<file path="config.mk">
export PLATFORM = ihp-sg13g2
export DESIGN_NAME = pulse_meter
export DESIGN_NICKNAME = d
export VERILOG_FILES = /design/src/rtl/pulse_meter.sv
export SDC_FILE = /design/constraint.sdc
export NUM_CORES = 1
export LEC_CHECK = 0
export BUFFER_PORTS_ARGS = -buffer_cell sg13g2_buf_2
export CAP_MARGIN = 10
export CORE_MARGIN = 22
export CORE_UTILIZATION = 63
export CTS_CLUSTER_SIZE = 6
export DETAILED_ROUTE_END_ITERATION = 10
export GPL_TIMING_DRIVEN = 0
export PLACE_DENSITY = 0.87
export SYNTH_ARGS = -nofsm -noshare
export SYNTH_HDL_FRONTEND = slang
export SYNTH_SLANG_ARGS = --single-unit
</file>
<file path="constraint.sdc">
create_clock -name clock -period 2.9 [get_ports clock]
set_clock_uncertainty 0.1 [all_clocks]
set_input_delay 0.145 -clock clock [delete_from_list [all_inputs] [get_ports clock]]
set_output_delay 0.145 -clock clock [all_outputs]
set_load 0.02 [all_outputs]
</file>
<file path="src/rtl/pulse_meter.sv">
`default_nettype none
// ============================================================================
//  Module   : pulse_meter
//  Purpose  : Pulse-train receiver. Synchronizes an asynchronous input and
//             measures each complete pulse: high time and rising-to-rising
//             period in clock cycles. Also counts rising edges, flags closely
//             spaced pulses (bursts) and keeps a sticky counter-saturation flag.
//  Revision : 1.0 - initial release
// ----------------------------------------------------------------------------
//  Ports
//    clock       in   single clock, rising edge active
//    reset_n     in   asynchronous active-low reset (deassertion synchronized)
//    signal      in   asynchronous pulse input under measurement
//    on          in   measurement enable; low forces IDLE
//    valid       out  one-cycle strobe: high_len/period_len updated
//    high_len    out  high time of last complete pulse [WIDTH]
//    period_len  out  rising-to-rising period of last pulse [WIDTH+1]
//    pulse_count out  rising edges seen while enabled, wraps [WIDTH]
//    burst       out  one-cycle strobe with valid when low time <= GAP_MAX
//    overflow    out  sticky: a high or low counter saturated
// ============================================================================
module pulse_meter #(
    parameter int WIDTH   = 8,
    parameter int GAP_MAX = 4
) (
    input  logic             clock,
    input  logic             reset_n,
    input  logic             signal,
    input  logic             on,
    output logic             valid,
    output logic [WIDTH-1:0] high_len,
    output logic [WIDTH:0]   period_len,
    output logic [WIDTH-1:0] pulse_count,
    output logic             burst,
    output logic             overflow
);

    localparam logic [WIDTH-1:0] c_cnt_max = '1;
    localparam logic [WIDTH-1:0] c_one     = WIDTH'(1);
    localparam logic [31:0]      c_gap_max = 32'(GAP_MAX);

    typedef enum logic [1:0] {
        S_IDLE = 2'd0,
        S_HIGH = 2'd1,
        S_LOW  = 2'd2
    } state_t;

    // Reset asserts asynchronously but releases on a clock edge, so no flop
    // leaves reset in the middle of a setup window.
    logic [1:0] r_rst_sync;
    logic       w_rst_n;

    always_ff @(posedge clock or negedge reset_n) begin
        if (!reset_n) begin
            r_rst_sync <= 2'b00;
        end else begin
            r_rst_sync <= {r_rst_sync[0], 1'b1};
        end
    end

    assign w_rst_n = r_rst_sync[1];

    // r_sync[1] is the synchronized level, r_sync[2] its one-cycle delay.
    logic [2:0] r_sync;
    logic       w_sig_s;
    logic       w_sig_d;
    logic       w_rise;
    logic       w_fall;

    always_ff @(posedge clock or negedge w_rst_n) begin
        if (!w_rst_n) begin
            r_sync <= 3'b000;
        end else begin
            r_sync <= {r_sync[1:0], signal};
        end
    end

    assign w_sig_s = r_sync[1];
    assign w_sig_d = r_sync[2];
    assign w_rise  = w_sig_s & ~w_sig_d;
    assign w_fall  = ~w_sig_s & w_sig_d;

    state_t           r_state;
    logic [WIDTH-1:0] r_high_cnt;
    logic [WIDTH-1:0] r_low_cnt;
    logic [WIDTH-1:0] w_high_inc;
    logic [WIDTH-1:0] w_low_inc;
    logic [WIDTH:0]   w_period;
    logic [31:0]      w_low_ext;
    logic             w_burst_hit;

    // Saturating increments: counters park at all-ones. Reaching all-ones
    // means the reported value can no longer be trusted, hence overflow.
    assign w_high_inc  = (r_high_cnt == c_cnt_max) ? r_high_cnt : r_high_cnt + c_one;
    assign w_low_inc   = (r_low_cnt  == c_cnt_max) ? r_low_cnt  : r_low_cnt  + c_one;
    assign w_period    = {1'b0, r_high_cnt} + {1'b0, r_low_cnt};
    assign w_low_ext   = 32'(r_low_cnt);
    assign w_burst_hit = (w_low_ext <= c_gap_max);

    always_ff @(posedge clock or negedge w_rst_n) begin
        if (!w_rst_n) begin
            r_state     <= S_IDLE;
            r_high_cnt  <= '0;
            r_low_cnt   <= '0;
            valid       <= 1'b0;
            burst       <= 1'b0;
            high_len    <= '0;
            period_len  <= '0;
            pulse_count <= '0;
            overflow    <= 1'b0;
        end else begin
            valid <= 1'b0;
            burst <= 1'b0;
            if (!on) begin
                // Disable abandons any partial measurement; results hold.
                r_state    <= S_IDLE;
                r_high_cnt <= '0;
                r_low_cnt  <= '0;
            end else begin
                case (r_state)
                    S_IDLE: begin
                        r_high_cnt <= '0;
                        r_low_cnt  <= '0;
                        // Only a fresh edge starts a measurement, so a level
                        // already high on entry is ignored until it cycles.
                        if (w_rise) begin
                            r_state     <= S_HIGH;
                            r_high_cnt  <= c_one;
                            pulse_count <= pulse_count + c_one;
                        end
                    end
                    S_HIGH: begin
                        if (w_fall) begin
                            r_state   <= S_LOW;
                            r_low_cnt <= c_one;
                        end else if (w_sig_s) begin
                            r_high_cnt <= w_high_inc;
                            if (w_high_inc == c_cnt_max) begin
                                overflow <= 1'b1;
                            end
                        end
                    end
                    S_LOW: begin
                        if (w_rise) begin
                            high_len    <= r_high_cnt;
                            period_len  <= w_period;
                            valid       <= 1'b1;
                            burst       <= w_burst_hit;
                            pulse_count <= pulse_count + c_one;
                            r_state     <= S_HIGH;
                            r_high_cnt  <= c_one;
                            r_low_cnt   <= '0;
                        end else if (!w_sig_s) begin
                            r_low_cnt <= w_low_inc;
                            if (w_low_inc == c_cnt_max) begin
                                overflow <= 1'b1;
                            end
                        end
                    end
                    default: begin
                        r_state <= S_IDLE;
                    end
                endcase
            end
        end
    end

endmodule
`default_nettype wire

</file>
==> out/results.ini, run 1 <==
[status]
status = finished clean

[timing]
worst_pin_slew_ns = 0.311
min_period_ns = 1.92
slew_viol_final = 0
setup_viol = 0
slew_headroom = 0.876
fin_crit_sh = 0.661
final_hold_viol_count = 0
drv_fanout = 0
max_freq_mhz = 522
holdWs_ns = 0.0366
rsz0062_at_grt = false
finalSetupTns_ns = 0

[critical_path]
crit_fanout = 8
crit_path_frequent_cell = buf_1
worstSetupPathDepth = 10
cp_slowest_stage_delay_ns = 0.26
critPathRequiredTime_ns = 2.89
critPathCaptureType = register
crit_arrival_ns = 1.91
crit_chain = buf_8 > buf_1 > nand2b_2 > nor3_2 > nand2_1 > buf_2 > buf_1 > buf_4 > buf_1 > o21ai_1
r2r_cells = 10
critical_path.slowest_cell = nand2_1
startpoint_type = register
worst-setup-path-type = register to register
crit_buf_inv = 6
cpLargestDelayFamily = buffers and inverters

[grt]
grt_pass1_vias = 2400
grtUsagemetal3 = 0.103
metal2_usage = 0.196
grt_use_total = 0.0723
antenna_found_initial = 0
use_metal4 = 0.00267
grt_pass1_wl_mm = 14.5
grt_max_degree = 9
gr-total-overflow = 0
grt-busiest-layer = Metal2

[place]
gp_congestion = 0.509
portBuffers = 31
dp.final_hpwl_mm = 7.17

[synth]
syn-mean-instance-area_um2 = 16.3
syn_nets = 309
ys_ff_latch = 51
ys_seq_area_frac = 0.504
ys.warnings.count = 1
synth_cells = 305
syn_area_mm2 = 0.00496
synth_cell_types = 32

[drt]
vias_per_cell = 6.35
dr.pass1.iters = 4
drt_iter0_drc = 225
drt_wl_total_mm = 9.02
drc = 0
routedWlPerCell_um = 23.8
postRouteAntennaNets = 0
via_count = 2406

[clocking]
cts_tree = done
clock_latency_ns = 0.23
h-tree-depth = 3
cts.path.max_buffers = 2
clock_sinks = 51
cts_resized = 0
root_buffer = buf_4
ctsHoldBuffers = 2
cts_inserted_buffers = 9
clkTransAtPathRegs_ns = 0.05
cts_setup_buffers = 0

[hold_path]
holdCritPathClass = primary input to register
min_delay_path_depth = 3

[power]
p_per_area_mw_per_mm2 = 250
p_leak_nw = 162
irDropWorstVdd_uv = 2740
power_w = 0.00141

[layout]
layout-drive-gt1-share = 0.135
antennaDiodeCount = 0
final_cell_mix = dfrbpq_1 (51), buf_1 (39), nand2_1 (35), o21ai_1 (34), buf_2 (33)
synthToLayoutAreaGrowth_pct = 13.5
utilization = 0.733
final_nets = 380
layout_commonest_cell = dfrbpq_1

[run]
drv_cap = 0

[floorplan]
die_w_um = 133
die_y_um = 133
std_cell_rows = 23
tapCellCount = 0
dieArea_mm2 = 0.0176
coreArea_mm2 = 0.00768
ioPinCount = 32
initial_core_util = 0.646

==> registers in the layout (all words and copies together), names as in the netlist <==
signal and flops:
high_len 8, pulse_count 8, valid 1, r_rst_sync 2, period_len 9, burst 1, r_state 2, r_sync 3
r_low_cnt 8, overflow 1, r_high_cnt 8
==> report_power, final <==
| part | internal [W] | switching, W |
|---|---|---|
| registers | 0.00100 | 0.0000265 |
| logic | 0.0000493 | 0.0000645 |
| clock network | 0.000120 | 0.000150 |
| total | 0.00117 | 0.000241 |
==> kinds of logic after synthesis <==
kind of cell / Yosys count / share of synthesized area
AOI/OAI and AO/OA: 80 / 0.158
and+or+nand+nor: 109 / 0.196
xor gates and xnor gates: 24 / 0.0702
other: 1 / 0.00146
muxes: 3 / 0.0110
buffers and inverters: 37 / 0.0592
DFF: 51 / 0.504
==> worst register-to-register path: stages, from the launching register on <==
cell	delay, ns
dfrbpq_1	0.20
buf_8	0.08
buf_1	0.16
nand2b_2	0.10
nor3_2	0.17
nand2_1	0.26
buf_2	0.15
buf_1	0.16
buf_4	0.12
buf_1	0.14
o21ai_1	0.13
==> cell type report <==
cell class	count	area [um2]
sequential	51	2500
multi-input combinational	216	2160
fill	339	2050
timing repair buffer	60	510
buffer	18	191
clock buffer	9	131
inverter	19	103
clock inverter	5	27.2
tie	1	7.26
==> cells in the mapped netlist <==
master / n / area [um2]
a21o_1: 7 / 88.9
a21oi_1: 26 / 236
a221oi_1: 3 / 43.5
a22oi_1: 10 / 108
and2_1: 2 / 18.1
and3_1: 7 / 88.9
and4_1: 3 / 43.5
buf_1: 12 / 87.1
buf_2: 2 / 18.1
buf_4: 1 / 14.5
buf_8: 3 / 70.8
dfrbpq_1: 51 / 2500
inv_1: 19 / 103
mux2_1: 3 / 54.4
nand2_1: 35 / 254
nand2_2: 1 / 10.9
nand2b_1: 9 / 81.6
nand2b_2: 1 / 14.5
nand3_1: 16 / 145
nand4_1: 5 / 54.4
nor2_1: 14 / 102
nor2_2: 1 / 10.9
nor2b_1: 6 / 54.4
nor3_1: 2 / 18.1
nor3_2: 1 / 16.3
nor4_1: 3 / 32.7
o21ai_1: 34 / 308
or2_1: 2 / 18.1
or2_2: 1 / 10.9
tiehi: 1 / 7.26
xnor2_1: 18 / 261
xor2_1: 6 / 87.1
==> metal layers <==
| layer | wire (um) | vias up |
|---|---|---|
| Metal1 | - | 1232 |
| Metal2 | 4710 | 1064 |
| Metal3 | 3720 | 110 |
| Metal4 | 582 | 0 |
| Metal5 | 0 | - |
==> stage by stage <==
stage	cells	setup slack, ns	instance area [um2]
after floorplan	305	1.60	4960
after global placement	336	1.33	5240
final	379	0.984	5630
after CTS	379	0.962	5630
after global routing	379	0.798	5630
after detailed placement	363	0.976	5440
==> final timing paths <==
check	start	to	slack [ns]
max	r_sync[1]	period_len[5]	0.98
min	on	r_high_cnt[0]	0.04
max reg2reg	r_sync[1]	period_len[5]	0.98
min reg2reg	r_sync[0]	r_sync[1]	0.10
max in group asynchronous	r_rst_sync[1]	pulse_count[5]	1.69
min in group asynchronous	reset_n	r_rst_sync[1]	0.35
No activity file was read; power rests on OpenSTA's default activity.
==> inputs of run 2 (changes only) <==
- CORE_UTILIZATION: 63 -> 58
- PLACE_DENSITY: 0.87 -> 0.81
- clock period: 2.9 -> 1.9 ns (I/O delays scaled with it)
==> out/results.ini, run 2 (same netlist as run 1, synthesis figures left out) <==
[floorplan]
std_cell_rows = 24  ; was 23
ioPinCount = 32  ; unchanged
die_w_um = 136  ; was 133 um
coreArea_mm2 = 0.00836  ; was 0.00768 mm2
initial_core_util = 0.594  ; was 0.646
tapCellCount = 0  ; unchanged
dieArea_mm2 = 0.0186  ; was 0.0176 mm2
die_y_um = 136  ; was 133 um

[grt]
gr-total-overflow = 0  ; unchanged
antenna_found_initial = 0  ; unchanged
grt_pass1_vias = 2302  ; was 2400
grt_max_degree = 9  ; unchanged
grt_pass1_wl_mm = 13.8  ; was 14.5 mm
grt_use_total = 0.0665  ; was 0.0723

[place]
portBuffers = 31  ; unchanged
dp.final_hpwl_mm = 6.82  ; was 7.17 mm
place_ws_ns = 0.00150  ; was 0.976 ns
gp_congestion = 0.488  ; was 0.509

[layout]
final_cell_mix = dfrbpq_1 (51), buf_1 (40), o21ai_1 (34), nand2_1 (34), buf_2 (33)  ; was dfrbpq_1 (51), buf_1 (39), nand2_1 (35), o21ai_1 (34), buf_2 (33)
multi_input_area_mm2 = 0.00217  ; was 0.00216 mm2
layout-drive-gt1-share = 0.136  ; was 0.135
antennaDiodeCount = 0  ; unchanged
seqCellArea_mm2 = 0.00250  ; unchanged
largest_reg_flops = 9  ; unchanged
largest-register = period_len  ; unchanged
fillers = 405  ; was 339
layout_commonest_cell = dfrbpq_1  ; unchanged
final_nets = 382  ; was 380
utilization = 0.677  ; was 0.733
synthToLayoutAreaGrowth_pct = 14.0  ; was 13.5%

[hold_path]
holdCritPathClass = register to register  ; was primary input to register
min-delay-start = r_rst_sync[0]  ; was on

[run]
drv_cap = 0  ; unchanged

[timing]
slew_headroom = 0.873  ; was 0.876
max_freq_mhz = 576  ; was 522 MHz
worst_pin_slew_ns = 0.318  ; was 0.311 ns
min_period_ns = 1.74  ; was 1.92 ns
worst_slack_ns = 0.165  ; was 0.984 ns
final_hold_viol_count = 0  ; unchanged
drv_fanout = 0  ; unchanged
setup_viol = 0  ; unchanged
rsz0062_at_grt = false  ; unchanged
finalSetupTns_ns = 0  ; unchanged
fin_crit_sh = 0.913  ; was 0.661
slew_viol_final = 0  ; unchanged

[drt]
drc = 0  ; unchanged
dr.pass1.iters = 4  ; unchanged
via_count = 2380  ; was 2406
vias_per_cell = 6.25  ; was 6.35
drt_wl_total_mm = 8.65  ; was 9.02 mm
postRouteAntennaNets = 0  ; unchanged
drt_iter0_drc = 122  ; was 225
routedWlPerCell_um = 22.7  ; was 23.8 um

[clocking]
clock_sinks = 51  ; unchanged
cts_tree = done  ; unchanged
cts_inserted_buffers = 9  ; unchanged
clock_latency_ns = 0.22  ; was 0.23 ns
clkTransAtPathRegs_ns = 0.05  ; about the same
root_buffer = buf_4  ; unchanged
h-tree-depth = 3  ; unchanged
cts.path.max_buffers = 2  ; unchanged

[status]
status = finished clean  ; unchanged

[critical_path]
crit_arrival_ns = 1.73  ; was 1.91 ns
worst-setup-path-type = register to register  ; unchanged
critPathRequiredTime_ns = 1.89  ; was 2.89 ns
crit_fanout = 8  ; unchanged
critPathLaunch = r_sync[1]  ; unchanged
critPathCaptureType = register  ; unchanged
startpoint_type = register  ; unchanged
rr_startpoint = r_sync[1]  ; unchanged

[power]
irDropWorstVdd_uv = 7520  ; was 2740 uV
p_leak_nw = 199  ; was 162 nW
p_per_area_mw_per_mm2 = 380  ; was 250 mW/mm2

==> run 2: cell count changes in the layout (fill, tap and decap cells not counted), sizes merged <==
cell / previous run / this run
buf: 85 / 86
dlygate4sd3: 2 / 3
==> run 2: final cells by class <==
type / instances / share of cell area
Multi-Input combinational cell: 216 / 0.383
Buffer: 18 / 0.0337
Timing Repair Buffer: 62 / 0.0943
Clock inverter: 5 / 0.00481
Tie cell: 1 / 0.00128
Sequential cell: 51 / 0.442
Clock buffer: 9 / 0.0231
Inverter: 19 / 0.0183
==> run 2: final timing paths <==
| check | to | slack, ns | depth (start not counted) |
|---|---|---|---|
| max reg2reg | period_len[5] | 0.16 | 10 |
| max in group asynchronous | burst | 1.01 | 2 |
| max | period_len[5] | 0.16 | 10 |
| min in group asynchronous | r_rst_sync[0] | 0.30 | 2 |
| min | r_rst_sync[1] | 0.10 | 0 |
| min reg2reg | r_rst_sync[1] | 0.10 | 0 |
==> run 2: timing repair <==
action / in CTS / in global routing
endpoints found under the hold margin: 4 / 0
endpoints found under the setup margin: 2 / 5
gates cloned: 0 / 0
pin swaps: 0 / 1
gates resized for setup: 1 / 0
hold buffers: 3 / 0
setup buffers: 0 / 2
==> run 2: worst max-delay path, stage by stage, from the launching register on <==
cell      delay (ns)
dfrbpq_1        0.20
buf_8           0.08
buf_1           0.16
nand2b_2        0.10
nor3_2          0.15
nand2_2         0.15
buf_2           0.12
buf_1           0.16
buf_4           0.12
buf_1           0.14
o21ai_1         0.12
==> run 2: report_power, final <==
| part | internal, W | total (W) | switching [W] |
|---|---|---|---|
| Clock | 0.000183 | 0.000413 | 0.000230 |
| Combinational | 0.0000768 | 0.000175 | 0.0000985 |
| Sequential | 0.00153 | 0.00156 | 0.0000374 |
| Total | 0.00179 | 0.00215 | 0.000366 |
==> run 2: per-stage QoR <==
stage	instance area (um2)	cells	power, W	hold WS (ns)
after detailed placement	5430	362	0.00176	0.0865
after global placement	5240	336	0.00175	0.0864
after CTS	5640	379	0.00217	0.103
after global routing	5660	381	0.00221	0.111
after floorplan	4960	305	0.00168	0.0272
final	5660	381	0.00215	0.103
==> run 2: metal layers <==
layer	up-vias	GRT usage	wire length [um]
Metal1	1231	-	-
Metal2	1063	0.176	4440
Metal3	86	0.0986	3680
Metal4	0	0.00104	531
Metal5	-	0	0
==> inputs of run 3 (changes only) <==
- ABC_AREA: unset -> 1
- PLACE_DENSITY: 0.81 -> 0.82
==> out/results.ini, run 3 <==
[layout]
multi_input_area_mm2 = 0.00192  ; was 0.00217 mm2
layout_commonest_cell = nand2_1  ; was dfrbpq_1
utilization = 0.673  ; was 0.677
largest-register = period_len  ; unchanged
largest_reg_flops = 9  ; unchanged
final_cell_mix = nand2_1 (56), dfrbpq_1 (51), inv_1 (45), buf_2 (31), nor2_1 (28)  ; was dfrbpq_1 (51), buf_1 (40), o21ai_1 (34), nand2_1 (34), buf_2 (33)
synthToLayoutAreaGrowth_pct = 11.7  ; was 14.0%
layout-drive-gt1-share = 0.186  ; was 0.136
antennaDiodeCount = 0  ; unchanged
fillers = 397  ; was 405
final_nets = 367  ; was 382
seqCellArea_mm2 = 0.00250  ; unchanged

[clocking]
h-tree-depth = 3  ; unchanged
cts_resized = 0  ; was 1
clock_latency_ns = 0.24  ; was 0.22 ns
clkTransAtPathRegs_ns = 0.05  ; about the same
cts_tree = done  ; unchanged
clock_sinks = 51  ; unchanged
root_buffer = buf_4  ; unchanged
cts_inserted_buffers = 9  ; unchanged
cts.path.max_buffers = 2  ; unchanged

[synth]
synth.area.top_cells = dfrbpq_1 (53%), nand2_1 (8.7%), o21ai_1 (5.2%), inv_1 (4.6%), nor2_1 (4.3%)  ; was dfrbpq_1 (50%), o21ai_1 (6.2%), xnor2_1 (5.3%), nand2_1 (5.1%), a21oi_1 (4.8%)
syn_nets = 312  ; was 309
syn_area_mm2 = 0.00470  ; was 0.00496 mm2
synth_cell_types = 28  ; was 32
synth_cells = 308  ; was 305
synthFlopType = dfrbpq_1  ; unchanged
ys_ff_latch = 51  ; unchanged
post-synth-top-count-cell = nand2_1  ; was dfrbpq_1
ys_seq_area_frac = 0.532  ; was 0.504
synth_top_cell_by_area = dfrbpq_1  ; unchanged
synthTopCellsByCount = nand2_1 (56), dfrbpq_1 (51), inv_1 (40)  ; was dfrbpq_1 (51), nand2_1 (35), o21ai_1 (34)
ys.warnings.count = 1  ; unchanged
syn-mean-instance-area_um2 = 15.3  ; was 16.3 um2
netlist.area_leader.share = 0.532  ; was 0.504

[hold_path]
min-delay-start = on  ; was r_rst_sync[0]
holdCritPathClass = primary input to register  ; was register to register

[timing]
final_hold_viol_count = 0  ; unchanged
setup_viol = 0  ; unchanged
slew_headroom = 0.891  ; was 0.873
worst_slack_ns = 0.376  ; was 0.165 ns
drv_fanout = 0  ; unchanged
fin_crit_sh = 0.802  ; was 0.913
slew_viol_final = 0  ; unchanged
holdWs_ns = 0.0178  ; was 0.103 ns
finalSetupTns_ns = 0  ; unchanged
min_period_ns = 1.52  ; was 1.74 ns
max_freq_mhz = 656  ; was 576 MHz
rsz0062_at_grt = false  ; unchanged
worst_pin_slew_ns = 0.274  ; was 0.318 ns

[floorplan]
ioPinCount = 32  ; unchanged
initial_core_util = 0.602  ; was 0.594
coreArea_mm2 = 0.00780  ; was 0.00836 mm2
std_cell_rows = 23  ; was 24
die_y_um = 134  ; was 136 um
tapCellCount = 0  ; unchanged
die_w_um = 134  ; was 136 um
dieArea_mm2 = 0.0180  ; was 0.0186 mm2

[critical_path]
critPathRequiredTime_ns = 1.92  ; was 1.89 ns
critPathCaptureType = register  ; unchanged
worst-setup-path-type = register to register  ; unchanged
crit_arrival_ns = 1.55  ; was 1.73 ns
crit_fanout = 6  ; was 8
rr_startpoint = r_high_cnt[0]  ; was r_sync[1]
critPathLaunch = r_high_cnt[0]  ; was r_sync[1]
startpoint_type = register  ; unchanged

[place]
place_ws_ns = 0.399  ; was 0.00150 ns
gp_congestion = 0.482  ; was 0.488
dp.final_hpwl_mm = 6.34  ; was 6.82 mm
portBuffers = 31  ; unchanged

[drt]
routedWlPerCell_um = 22.1  ; was 22.7 um
drt_iter0_drc = 163  ; was 122
dr.pass1.iters = 4  ; unchanged
vias_per_cell = 5.95  ; was 6.25
drt_wl_total_mm = 8.10  ; was 8.65 mm
postRouteAntennaNets = 0  ; unchanged
via_count = 2176  ; was 2380
drc = 0  ; unchanged

[power]
irDropWorstVdd_uv = 3240  ; was 7520 uV
p_leak_nw = 184  ; was 199 nW
p_per_area_mw_per_mm2 = 434  ; was 380 mW/mm2

[status]
status = finished clean  ; unchanged

[grt]
grt_use_total = 0.0647  ; was 0.0665
gr-total-overflow = 0  ; unchanged
antenna_found_initial = 0  ; unchanged
grt_pass1_vias = 2141  ; was 2302
grt_max_degree = 9  ; unchanged
grt_pass1_wl_mm = 12.9  ; was 13.8 mm

[run]
drv_cap = 0  ; unchanged

run 3: where the power goes:
group	total [W]	internal, W	switching, W
clock network	0.000419	0.000183	0.000237
registers	0.00162	0.00158	0.0000455
logic	0.000236	0.000105	0.000131
run 3: repair_timing:
item	in CTS	in global routing
hold buffers	2	0
setup buffers	0	0
setup endpoints to repair	0	0
hold endpoints to repair	3	0
run 3: through the flow:
stage               cell area [um2]  power, W  cells
floorplan                      4700   0.00178    308
global placement               4980   0.00187    339
detailed placement             5060   0.00188    350
CTS                            5250   0.00230    366
global route                   5250   0.00235    366
finish                         5250   0.00228    366
run 3: cells by family after synthesis:
kind of cell              after synthesis  share of synthesized area
AOI/OAI and AO/OA                      59                      0.121
and+or+nand+nor                       135                      0.244
other                                   1                    0.00155
buffers and inverters                  48                     0.0587
DFF                                    51                      0.532
xor gates and xnor gates               14                     0.0433
run 3: path summary, 6_finish.rpt:
check / to / depth (start not counted) / slack [ns]
max in group asynchronous: high_len[3] / 3 / 0.82
max: overflow / 12 / 0.38
min reg2reg: r_rst_sync[1] / 0 / 0.10
max reg2reg: overflow / 12 / 0.38
min: pulse_count[0] / 4 / 0.02
min in group asynchronous: r_rst_sync[0] / 2 / 0.29
run 3: final cells by class:
type	count	area share
clock inverters	5	0.00518
inverters	45	0.0484
flip-flops and latches	51	0.476
multi-input cells	208	0.365
tie cells	1	0.00138
repair buffers	44	0.0750
clock buffers	9	0.0249
plain buffers	3	0.00415
run 3: layer usage:
layer / share of wire / vias to the layer above / wire, um / track usage
Metal3: 0.44 / 73 / 3560 / 0.102
Metal1: - / 1137 / - / -
Metal2: 0.52 / 966 / 4200 / 0.165
Metal5: 0 / - / 0 / 0
Metal4: 0.041 / 0 / 335 / 0
run 3: worst max-delay path: stages, from the launching register on:
cell	delay [ns]
dfrbpq_1	0.25
nand2_2	0.10
nor2_2	0.10
nand2_2	0.07
nor2_2	0.09
nand2_2	0.08
nor2_2	0.10
nand2_2	0.12
o21ai_1	0.09
nand4_1	0.17
nand2_1	0.07
nand2_2	0.05
nand2b_2	0.03
